## config.mk

```make
export PLATFORM = ihp-sg13g2
export DESIGN_NAME = if_id_pipe_stage
export DESIGN_NICKNAME = d
export VERILOG_FILES = /design/src/rtl/if_id_pipe_stage.sv
export SDC_FILE = /design/constraint.sdc
export NUM_CORES = 1
export LEC_CHECK = 0
export BUFFER_PORTS_ARGS = -buffer_cell sg13g2_buf_2
export CAP_MARGIN = 5
export CORE_MARGIN = 30
export CORE_UTILIZATION = 25
export DETAILED_ROUTE_END_ITERATION = 10
export SYNTH_ARGS = -nofsm -noshare
export SYNTH_HDL_FRONTEND = slang
export SYNTH_SLANG_ARGS = --single-unit
```

## constraint.sdc

```tcl
create_clock -name clk -period 1.3 [get_ports clk]
set_input_delay 0.13 -clock clk [delete_from_list [all_inputs] [get_ports clk]]
set_output_delay 0.13 -clock clk [all_outputs]
set_load 0.02 [all_outputs]
```

## src/rtl/if_id_pipe_stage.sv

```systemverilog
// IF/ID pipeline boundary: valid/ready handshake on both sides, 2-entry skid buffer,
// synchronous flush and NOP presentation whenever decode has no valid entry.
module if_id_pipe_stage #(
  parameter int unsigned       PC_W     = 32,
  parameter int unsigned       INST_W   = 32,
  parameter logic [INST_W-1:0] NOP_INST = INST_W'(32'h00000013)
) (
  input  logic              clk,
  input  logic              rst,
  input  logic              flush,
  input  logic              in_valid,
  output logic              in_ready,
  input  logic [PC_W-1:0]   in_pc,
  input  logic [INST_W-1:0] in_inst,
  output logic              out_valid,
  input  logic              out_ready,
  output logic [PC_W-1:0]   out_pc,
  output logic [INST_W-1:0] out_inst
);

  typedef enum logic [1:0] {
    EMPTY = 2'd0,
    FULL  = 2'd1,
    SKID  = 2'd2
  } state_t;

  state_t              state;
  logic [PC_W-1:0]     skid_pc;
  logic [INST_W-1:0]   skid_inst;

  logic in_fire;
  logic out_fire;

  // Handshakes only see registered flags, so neither ready nor valid has a
  // combinational path from the opposite side of the stage.
  assign in_fire  = in_valid & in_ready;
  assign out_fire = out_valid & out_ready;

  // out_pc/out_inst double as the main register; they are forced to 0/NOP
  // whenever the stage drops to EMPTY so decode never sees stale data.
  always_ff @(posedge clk) begin
    if (rst) begin
      state     <= EMPTY;
      in_ready  <= 1'b1;
      out_valid <= 1'b0;
      out_pc    <= '0;
      out_inst  <= NOP_INST;
      skid_pc   <= '0;
      skid_inst <= '0;
    end else if (flush) begin
      state     <= EMPTY;
      in_ready  <= 1'b1;
      out_valid <= 1'b0;
      out_pc    <= '0;
      out_inst  <= NOP_INST;
    end else begin
      case (state)
        EMPTY: begin
          if (in_fire) begin
            state     <= FULL;
            out_valid <= 1'b1;
            out_pc    <= in_pc;
            out_inst  <= in_inst;
          end
        end
        FULL: begin
          if (in_fire && out_fire) begin
            out_pc   <= in_pc;
            out_inst <= in_inst;
          end else if (in_fire) begin
            // Decode stalled: park the new entry and stop accepting.
            state     <= SKID;
            in_ready  <= 1'b0;
            skid_pc   <= in_pc;
            skid_inst <= in_inst;
          end else if (out_fire) begin
            state     <= EMPTY;
            out_valid <= 1'b0;
            out_pc    <= '0;
            out_inst  <= NOP_INST;
          end
        end
        SKID: begin
          if (out_fire) begin
            state    <= FULL;
            in_ready <= 1'b1;
            out_pc   <= skid_pc;
            out_inst <= skid_inst;
          end
        end
        default: begin
          state     <= EMPTY;
          in_ready  <= 1'b1;
          out_valid <= 1'b0;
          out_pc    <= '0;
          out_inst  <= NOP_INST;
        end
      endcase
    end
  end

endmodule

```

== Yosys cells after proc, flatten, opt, wreduce, memory -nomap -nowiden ==
Cells that the tools add are included.
Word-level totals
  logic and storage cells: 59
  register bits after elaboration: 132
Operators by class
  reductions and logical operators: 8
  eq/ne operators: 11
  bitwise operators: 6
  mux-type cells: 27
Operator list (count)
  32-bit 2-to-1 mux: 10
  32-bit case mux with 3 select lines: 2
  4-bit AND reduction: 4
  2-bit inequality test (second input constant): 6
  2-bit 2-to-1 mux: 5
  3-bit inequality test (second input constant): 3
  1-bit 2-to-1 mux: 7
  1-bit case mux with 3 select lines: 2
  2-bit case mux with 3 select lines: 1
  5-bit AND reduction: 1
  1-bit NOT: 4
  1-bit bitwise AND: 2
  2-bit by 1-bit == test with 1-bit output (second input constant): 1
  2-bit == test (second input constant): 1
  2-bit logical NOT: 1
  2-bit OR reduction: 1
  1-bit logical AND: 1

== Depth between registers and ports, before layout ==
Gate-level depths: netlist (run 1).
  depth in word-level cells: 5
  depth in mapped cells: 8
  gate-level depth less buffers: 4

== Worst setup path after synthesis (run 1) ==
Ideal clock, no wire load.
  path kind: reg-to-reg
  start point: register out_valid
  end point: register out_inst[24]
  arrival time: 954 ps
  required time: 1162 ps
  stages on the path, launching flop included: 8
  path buffers: 3
  setup time: 138 ps
  setup slack: 208 ps
  clock period less this slack: 1092 ps
  cells stage by stage: dfrbpq_1 > buf_2 > nand4_1 > a21oi_1 > buf_4 > buf_8 > a22oi_1 > a221oi_1
On the way
  word-level cells in the longest chain between the ends: 4
  elaborated cells on any way between the ends: 8
RTL lines
  from (decl): line 15  | output logic out_valid,
  from (signal assigned): line 45  | out_valid <= 1'b0;
  from (signal assigned): line 53  | out_valid <= 1'b0;
  from (signal assigned): line 61  | out_valid <= 1'b1;
  1-bit bitwise AND (*): line 37  | assign out_fire = out_valid & out_ready;
  1-bit logical AND: line 67  | if (in_fire && out_fire) begin
  3-bit inequality test (no line) / 32-bit 2-to-1 mux (equally long branches)
  4-bit AND reduction (no line) / 32-bit case mux with 3 select lines (equally long branches)
  to (signal assigned): line 63  | out_inst <= in_inst;
  to (signal assigned): line 69  | out_inst <= in_inst;
  to (signal assigned): line 88  | out_inst <= skid_inst;
  to (decl): line 18  | output logic [INST_W-1:0] out_inst
Every way passes the cells marked *; elsewhere a longest branch is shown, timed or not.
A chain may end at the register's enable or synchronous reset.

== Final worst setup path (run 1) ==
  start point: register in_ready
  end point: register skid_inst[13]
On the way
  word-level cells in the longest chain between the ends: 4
RTL lines
  from (decl): line 12  | output logic in_ready,
  from (signal assigned): line 44  | in_ready <= 1'b1;
  from (signal assigned): line 52  | in_ready <= 1'b1;
  from (signal assigned): line 73  | in_ready <= 1'b0;
  1-bit bitwise AND (*): line 36  | assign in_fire = in_valid & in_ready;
  1-bit logical AND: line 67
  1-bit NOT (no line)
  4-bit AND reduction (no line) (*)
  to (signal assigned): line 75  | skid_inst <= in_inst;
  to (decl): line 29  | logic [INST_W-1:0] skid_inst;
Marks and branches as above.

==> reports/results.ini, run 1 <==
[outcome]
status=complete, but fails checks
violations=fanout limit

[timing]
setup_ws_ns=0.0561
final.period_utilization=0.957
finalHoldViolCount=0
drv_fanout=1
setup_viol=0
clock_skew_ns=0.00479
slew_violations=0
slew_headroom=0.913
timing.fmax_mhz=804
tightestPinTransition_ns=0.219
min_period_ns=1.24
fin_tns_setup_ns=0

[setup_path]
cp_max_fo=8
start_kind=register
crit_family=simple AND/OR/NAND/NOR gates
critical-path-slowest-cell=dfrbpq_2
slowest_delay_ns=0.22
worstPathArrival_ns=1.48
crit_type=register to register
cp_data_required_time_ns=1.53
crit_path_end_kind=register
path_common_cell=buf_1
critPathBufInv=3
critical_path.cell_chain=nand3b_1, nor4_2, buf_1, buf_1, buf_1, nand2_1, a21oi_1

[placement]
port_buffers=134
pre_cts_slack_ns=-0.00287
gp_congestion=0.521
dp_hpwl_um=23700

[drt]
drt_pass1_iterations=4
via_per_inst=5.59
detail_route.wl_per_cell_um=27.0
wirelength_metal2_um=16400
initialDrtViolationCount=320
wl_metal4_um=769
drc=0
wl_um=30200
via_count=6260
top_layer=Metal4
wl_metal3_um=13100
ant_nets=0

[pwr]
p_per_area_nw_per_um2=691
power.leakage_nw=1990
vdd_drop_max_v=0.00822

[die]
die_w_um=278
core-area_sq_um=47000
rows=57
ios=135
die_area_sq_um=77600
tapCellCount=0
fp.dieH_um=278
initial_core_util=0.254

[yosys]
yosysTopAreaCell=dfrbpq_1
synthTopCellsByArea=dfrbpq_1 54%, a221oi_1 7.8%, nand2_1 7.4%, a22oi_1 5.5%, o21ai_1 5.1%
synth_seq_cells=132
synth_cell_types=27
ys_warn_count=1
synth-seq-area-share=0.542
syn_inst=692
synth_top_area_share=0.542
synth_area_sq_um=11900
syn_area_per_cell_sq_um=17.2

[clock_tree]
cts_max_path_buffers=3
clock-sinks=132
cts_tree=done
clk_latency_ns=0.37
cts_max_level=5
cts-buffers-inserted=49
clk_pin_slew_worst_paths_ns=0.03
clockRootBuffer=buf_8

[global_routing]
grt_max_degree=17
antenna_found_initial=0
grt_pass1_wl_um=45600
grt_pass1_vias=6509
overflow=0
grt_use_total=0.0513

[cells_and_area]
num_antenna_cells=0
nets=1187
drive_above_1_share=0.235
layout-area-overhead-vs-synth_pct=42.7

[worst_hold_path]
hp-class=primary input to register

[flow_run]
maxCapViolations=0

[placed cells by master (no fill, tap or decap), drive strengths merged, types with 6 or more instances in the layout]
cell type and count:
nor2 6, a221oi 64, dlygate4sd3 65, a21oi 70, a22oi 61, nand2 132
dfrbpq 132, o21ai 67, tiehi 132, inv 70, buf 297
[power breakdown]
group / switching [W] / internal, W / total (W)
Sequential: 0.0000619 / 0.00565 / 0.00571
Combinational: 0.000477 / 0.000395 / 0.000872
Clock: 0.00153 / 0.00365 / 0.00519
[timing repair]
action,4_1_cts,5_1_grt
pin swaps,0,4
setup buffers,0,2
gates resized for setup,1,14
endpoints found under the hold margin,122,0
endpoints found under the setup margin,27,64
hold buffers,65,0
[registers in the layout (all words and copies together), names as in the netlist]
name / cells
in_ready: 1
out_inst: 32
out_pc: 32
out_valid: 1
skid_inst: 32
skid_pc: 32
state: 2
[final cells by class]
class,count,area [sq um]
multi-input combinational,424,4200
timing repair buffer,313,3520
clock buffer,49,1500
inverter,66,359
sequential,132,6470
clock inverter,4,21.8
fill,2970,29900
tie,132,958
[worst register-to-register path, stage delays in order (launching register included)]
cell and delay, ns:
dfrbpq_2 0.22, nand3b_1 0.13, nor4_2 0.19, buf_1 0.12
buf_1 0.10, buf_1 0.18, nand2_1 0.09, a21oi_1 0.08
[synth_stat cells, drive strengths merged]
cell type	number
nand2	132
nor3	2
nand3	3
nor2b	1
nand4	1
nor4	4
or4	1
inv	66
and3	1
o21ai	67
a21oi	70
a221oi	64
buf	69
a22oi	61
nand2b	4
nor2	6
dfrbpq	132
or2	2
and2	2
tiehi	1
nand3b	2
a21o	1
[routing by layer]
layer | track usage | vias up
Metal5 | 0 | -
Metal4 | 0 | 0
Metal3 | 0.0809 | 146
Metal2 | 0.129 | 2819
Metal1 | - | 3295
[kinds of logic (layout without fill, tap and decap cells)]
family | Yosys count | count (layout) | share of synthesized area
compound gates | 263 | 263 | 0.243
buf+inv | 135 | 432 | 0.108
flops | 132 | 132 | 0.542
other cells | 1 | 132 | 0.000608
simple gates | 161 | 161 | 0.107
[stage by stage]
step / total power [W] / instance area [sq um] / utilization / cells / hold WS (ns)
after floorplan: 0.00616 / 12900 / - / 823 / 0.236
final: 0.0118 / 17000 / 0.363 / 1120 / 0.0551
after detailed placement: 0.00649 / 14400 / 0.306 / 1000 / 0.291
after global placement: 0.00648 / 14400 / 0.306 / 1000 / 0.286
after global routing: 0.0122 / 17000 / 0.363 / 1120 / 0.0394
after CTS: 0.0118 / 17000 / 0.361 / 1118 / 0.0219
[worst paths after layout]
kind	from	to	slack, ns	depth (start not counted)
min reg2reg	skid_inst[7]	skid_inst[7]	0.30	2
min	flush	out_valid	0.06	4
max reg2reg	in_ready	skid_inst[13]	0.06	7
max	in_ready	skid_inst[13]	0.06	7
(Power assumes the default switching activity.)
==> run 2, diff against run 1 <==
- GPL_TIMING_DRIVEN: default -> 0
==> reports/results.ini, run 2 (synthesis gave the netlist of run 1 again) <==
[outcome]
status=complete, but fails checks  ; unchanged
violations=fanout limit  ; unchanged

[pwr]
power.total_w=0.0119  ; was 0.0118 W
vdd_drop_max_v=0.0127  ; was 0.00822 V
power.leakage_nw=1930  ; was 1990 nW
p_per_area_nw_per_um2=656  ; was 691 nW/um^2

[timing]
drv_fanout=1  ; unchanged
setup_viol=0  ; unchanged
tightestPinTransition_ns=0.276  ; was 0.219 ns
finalHoldViolCount=0  ; unchanged
timing.fmax_mhz=805  ; was 804 MHz
slew_headroom=0.890  ; was 0.913
clock_skew_ns=0.00908  ; was 0.00479 ns
slew_violations=0  ; unchanged
final.period_utilization=0.956  ; was 0.957
rsz0062_at_grt=yes
whs_ns=0.0573  ; was 0.0551 ns
min_period_ns=1.24  ; about the same

[die]
die_area_sq_um=77600  ; unchanged
ios=135  ; unchanged
initial_core_util=0.254  ; unchanged
core-area_sq_um=47000  ; unchanged
die_w_um=278  ; unchanged
fp.dieH_um=278  ; unchanged
tapCellCount=0  ; unchanged
rows=57  ; unchanged

[placement]
port_buffers=134  ; unchanged
dpl.cell_count=1020  ; was 1000
gp_congestion=0.523  ; was 0.521
dp_hpwl_um=27300  ; was 23700 um

[global_routing]
grt_use_total=0.0608  ; was 0.0513
overflow=0  ; unchanged
grt_pass1_vias=6820  ; was 6509
grt_max_degree=17  ; unchanged
antenna_found_initial=0  ; unchanged
grt_pass1_wl_um=52200  ; was 45600 um

[worst_hold_path]
hold_end=out_inst[22]  ; was out_valid
worstHoldPathCells=5  ; was 4
hp-start=rst  ; was flush
hp-class=primary input to register  ; unchanged

[cells_and_area]
drive_above_1_share=0.296  ; was 0.235
mostFrequentLayoutCells=159 x buf_2, 132 x tiehi, 128 x dfrbpq_1  ; was 160 x buf_2, 132 x tiehi, 130 x dfrbpq_1
nets=1216  ; was 1187
layout-area-overhead-vs-synth_pct=52.4  ; was 42.7%
fillers=2935  ; was 2970
layout_commonest_cell=buf_2  ; unchanged
final_cells=1149  ; was 1120
multiInputGateArea_sq_um=4350  ; was 4200 sq um
num_antenna_cells=0  ; unchanged
seqCellArea_sq_um=6470  ; about the same

[setup_path]
timing.rr.start=state[1]  ; was in_ready
cp_data_required_time_ns=1.54  ; was 1.53 ns
rrSetupSlack_ns=0.06  ; about the same
reg2reg_to=skid_inst[16]  ; was skid_inst[13]
start_kind=register  ; unchanged
crit_path_end_kind=register  ; unchanged
crit_type=register to register  ; unchanged
cp_max_fo=8  ; unchanged
worstPathArrival_ns=1.48  ; about the same
r2r_cells=9  ; was 7

[clock_tree]
cts_tree=done  ; unchanged
cts-buffers-inserted=49  ; unchanged
clk_latency_ns=0.37  ; about the same
clk_pin_slew_worst_paths_ns=0.03  ; about the same
cts_max_path_buffers=3  ; unchanged
clock-sinks=132  ; unchanged
clockRootBuffer=buf_8  ; unchanged
cts_max_level=5  ; unchanged

[drt]
ant_nets=0  ; unchanged
via_per_inst=5.65  ; was 5.59
wl_um=35400  ; was 30200 um
drt_pass1_iterations=4  ; unchanged
detail_route.wl_per_cell_um=30.8  ; was 27.0 um
drc=0  ; unchanged
initialDrtViolationCount=327  ; was 320
via_count=6492  ; was 6260

[flow_run]
maxCapViolations=0  ; unchanged

## run 2: changes by cell type in the layout (fill, tap and decap cells not counted), sizes merged
cell,previous run,this run
dlygate4sd3,65,64
buf,297,327
## run 2: how the worst max path moves through the flow
stage / from / endpoint / cells past startpoint
floorplan: out_valid / out_inst[24] / 7
global placement: in_ready / out_inst[25] / 7
detailed placement: state[1] / skid_pc[24] / 11
CTS: in_ready / skid_pc[24] / 10
global route: state[1] / skid_inst[4] / 9
finish: state[1] / skid_inst[16] / 9
## run 2: stage by stage
step,TNS [ns],worst slack [ns],utilization,instance area (sq um)
after CTS,-0.00230,-0.00230,0.375,17600
after floorplan,0,0.208,-,12900
after global routing,-0.221,-0.0208,0.387,18200
after global placement,0,0.0225,0.300,14100
final,0,0.0574,0.387,18200
after detailed placement,-44.60,-0.654,0.310,14600
## run 2: cell type report
class	count	area share
multi-input cells	424	0.239
clock buffers	49	0.0827
inverters	66	0.0199
tie cells	132	0.0527
plain buffers	66	0.0562
clock inverters	4	0.00120
flip-flops and latches	132	0.356
repair buffers	276	0.192
## run 2: power by group
| group | total [W] | switching (W) | internal, W |
|---|---|---|---|
| logic | 0.00101 | 0.000540 | 0.000471 |
| clock network | 0.00521 | 0.00156 | 0.00365 |
| registers | 0.00571 | 0.0000578 | 0.00565 |
| total | 0.0119 | 0.00216 | 0.00978 |
## run 2: layer usage
layer   part of all wire  routed length, um  global-route usage
Metal5           0.00037                 13                   0
Metal3              0.45              15900              0.0982
Metal2              0.52              18600               0.149
Metal4             0.027                940             0.00106
## run 2: what timing repair did
action,in CTS,in global routing
setup buffers,9,8
gates cloned,0,0
endpoints found under the setup margin,122,104
endpoints found under the hold margin,122,0
pin swaps,5,20
hold buffers,64,0
resized for setup,92,76
## run 2: worst max-delay path, stage by stage (launching register included)
cell      delay [ns]
dfrbpq_2        0.19
nand3b_1        0.12
buf_2           0.10
nor4_2          0.19
buf_8           0.14
buf_16          0.08
buf_8           0.08
buf_16          0.07
nand2_1         0.07
a21oi_2         0.07
==> run 3, diff against run 2 <==
- clock period: 1.3 -> 1.5 ns (I/O delays scaled with it)
==> reports/results.ini, run 3 (synthesis gave the netlist of run 1 again) <==
[clock_tree]
clock-sinks=132  ; unchanged
cts-buffers-inserted=49  ; unchanged
cts_tree=done  ; unchanged
clk_pin_slew_worst_paths_ns=0.02  ; was 0.03 ns
clk_latency_ns=0.37  ; about the same
clockRootBuffer=buf_8  ; unchanged
cts_max_level=5  ; unchanged
cts_max_path_buffers=3  ; unchanged

[drt]
detail_route.wl_per_cell_um=30.6  ; was 30.8 um
initialDrtViolationCount=283  ; was 327
drc=0  ; unchanged
wl_um=34800  ; was 35400 um
via_count=6470  ; was 6492
via_per_inst=5.68  ; was 5.65
drt_pass1_iterations=4  ; unchanged
ant_nets=0  ; unchanged

[global_routing]
grt_pass1_vias=6799  ; was 6820
busiest_layer=Metal2  ; unchanged
overflow=0  ; unchanged
globalRoutemetal4Util=0.00106  ; unchanged
use_metal2=0.146  ; was 0.149
grt_max_degree=17  ; unchanged
grt_pass1_wl_um=51600  ; was 52200 um
grt_use_metal3=0.0977  ; was 0.0982
grt_use_total=0.0600  ; was 0.0608
antenna_found_initial=0  ; unchanged

[timing]
slew_violations=0  ; unchanged
clock_skew_ns=0.00618  ; was 0.00908 ns
drv_fanout=1  ; unchanged
whs_ns=0.0765  ; was 0.0573 ns
slew_headroom=0.891  ; was 0.890
timing.fmax_mhz=698  ; was 805 MHz
tightestPinTransition_ns=0.273  ; was 0.276 ns
min_period_ns=1.43  ; was 1.24 ns
setup_viol=0  ; unchanged
finalHoldViolCount=0  ; unchanged
setup_ws_ns=0.0664  ; was 0.0574 ns
final.period_utilization=0.956  ; about the same

[die]
die_area_sq_um=77600  ; unchanged
ios=135  ; unchanged
fp.dieH_um=278  ; unchanged
initial_core_util=0.254  ; unchanged
rows=57  ; unchanged
core-area_sq_um=47000  ; unchanged
die_w_um=278  ; unchanged
tapCellCount=0  ; unchanged

[outcome]
status=complete, but fails checks  ; unchanged
violations=fanout limit  ; unchanged

[setup_path]
critical-path-slowest-cell=or4_1  ; was dfrbpq_2
path_common_cell=buf_4
slowest_delay_ns=0.23  ; was 0.19 ns
cp_max_fo=8  ; unchanged
critPathBufInv=7  ; was 5
crit_path_end_kind=register  ; unchanged
worstPathArrival_ns=1.67  ; was 1.48 ns
critical_path.cell_chain=buf_4, nand3b_1, buf_4, buf_4, or4_1, buf_8, buf_16, buf_8, buf_2, nand2_1, a21oi_1  ; was nand3b_1, buf_2, nor4_2, buf_8, buf_16, buf_8, buf_16, nand2_1, a21oi_2
cp_data_required_time_ns=1.74  ; was 1.54 ns
crit_type=register to register  ; unchanged
crit_family=buffers and inverters  ; unchanged
start_kind=register  ; unchanged

[cells_and_area]
layout-area-overhead-vs-synth_pct=45.7  ; was 52.4%
fillers=2982  ; was 2935
layout_commonest_cell=buf_2  ; unchanged
nets=1207  ; was 1216
num_antenna_cells=0  ; unchanged
drive_above_1_share=0.256  ; was 0.296
design_area_sq_um=17400  ; was 18200 sq um
mostFrequentLayoutCells=174 x buf_2, 132 x tiehi, 131 x dfrbpq_1  ; was 159 x buf_2, 132 x tiehi, 128 x dfrbpq_1
final_cells=1140  ; was 1149

[placement]
port_buffers=134  ; unchanged
placed_area_sq_um=14600  ; unchanged
dpl.cell_count=1020  ; unchanged
pre_cts_slack_ns=-0.454  ; was -0.654 ns
gp_congestion=0.523  ; unchanged
dp_hpwl_um=27300  ; unchanged

[pwr]
power.leakage_nw=1960  ; was 1930 nW
vdd_drop_max_v=0.00770  ; was 0.0127 V
p_per_area_nw_per_um2=591  ; was 656 nW/um^2

[flow_run]
maxCapViolations=0  ; unchanged

[worst_hold_path]
hp-class=primary input to register  ; unchanged

run 3: changes by cell type in the layout (fill, tap and decap cells not counted), moves of 15 or more:
cell | previous run | this run
a21oi_2 | 27 | 10
nand2_1 | 102 | 122
a21oi_1 | 43 | 60
buf_2 | 159 | 174
nand2_2 | 30 | 10
run 3: per-layer routing:
layer / wire, um / vias to the layer above
Metal2: 18200 / 2996
Metal3: 15800 / 136
Metal1: - / 3338
Metal5: 0 / -
Metal4: 913 / 0
run 3: cell type report:
cell class | count | area (sq um) | area share
plain buffers | 69 | 942 | 0.0542
clock buffers | 49 | 1500 | 0.0865
clock inverters | 4 | 21.8 | 0.00125
inverters | 66 | 359 | 0.0207
multi-input cells | 424 | 4190 | 0.241
flip-flops and latches | 132 | 6470 | 0.372
tie cells | 132 | 958 | 0.0551
repair buffers | 264 | 2940 | 0.169
run 3: tightest hold or removal path, cell delays in order:
cell and delay, ns:
buf_2 0.06, nor2_1 0.03, buf_1 0.08, o21ai_1 0.05, a221oi_1 0.04
run 3: final timing paths:
| check | slack (ns) | startpoint | cells after the start | endpoint |
|---|---|---|---|---|
| setup / recovery | 0.07 | state[1] | 11 | skid_inst[13] |
| hold / removal | 0.08 | rst | 5 | out_inst[22] |
| setup reg to reg | 0.07 | state[1] | 11 | skid_inst[13] |
| hold reg to reg | 0.29 | skid_inst[0] | 2 | skid_inst[0] |
run 3: what timing repair did:
action                                  in CTS  in global routing
endpoints found under the setup margin      96                 94
hold buffers                                64                  0
endpoints found under the hold margin      102                  0
pin swaps                                    1                  1
resized for setup                           31                 29
setup buffers                                1                  2
run 3: power by group:
group / total, W / internal (W) / switching, W
logic: 0.000814 / 0.000361 / 0.000453
registers: 0.00495 / 0.00490 / 0.0000490
clock network: 0.00451 / 0.00316 / 0.00135
run 3: metrics by stage:
step	util	setup TNS, ns	total power (W)
after floorplan	-	0	0.00534
after global placement	0.300	0	0.00561
after global routing	0.370	-0.00605	0.0106
after detailed placement	0.310	-21.58	0.00566
final	0.370	0	0.0103
after CTS	0.367	0	0.0103
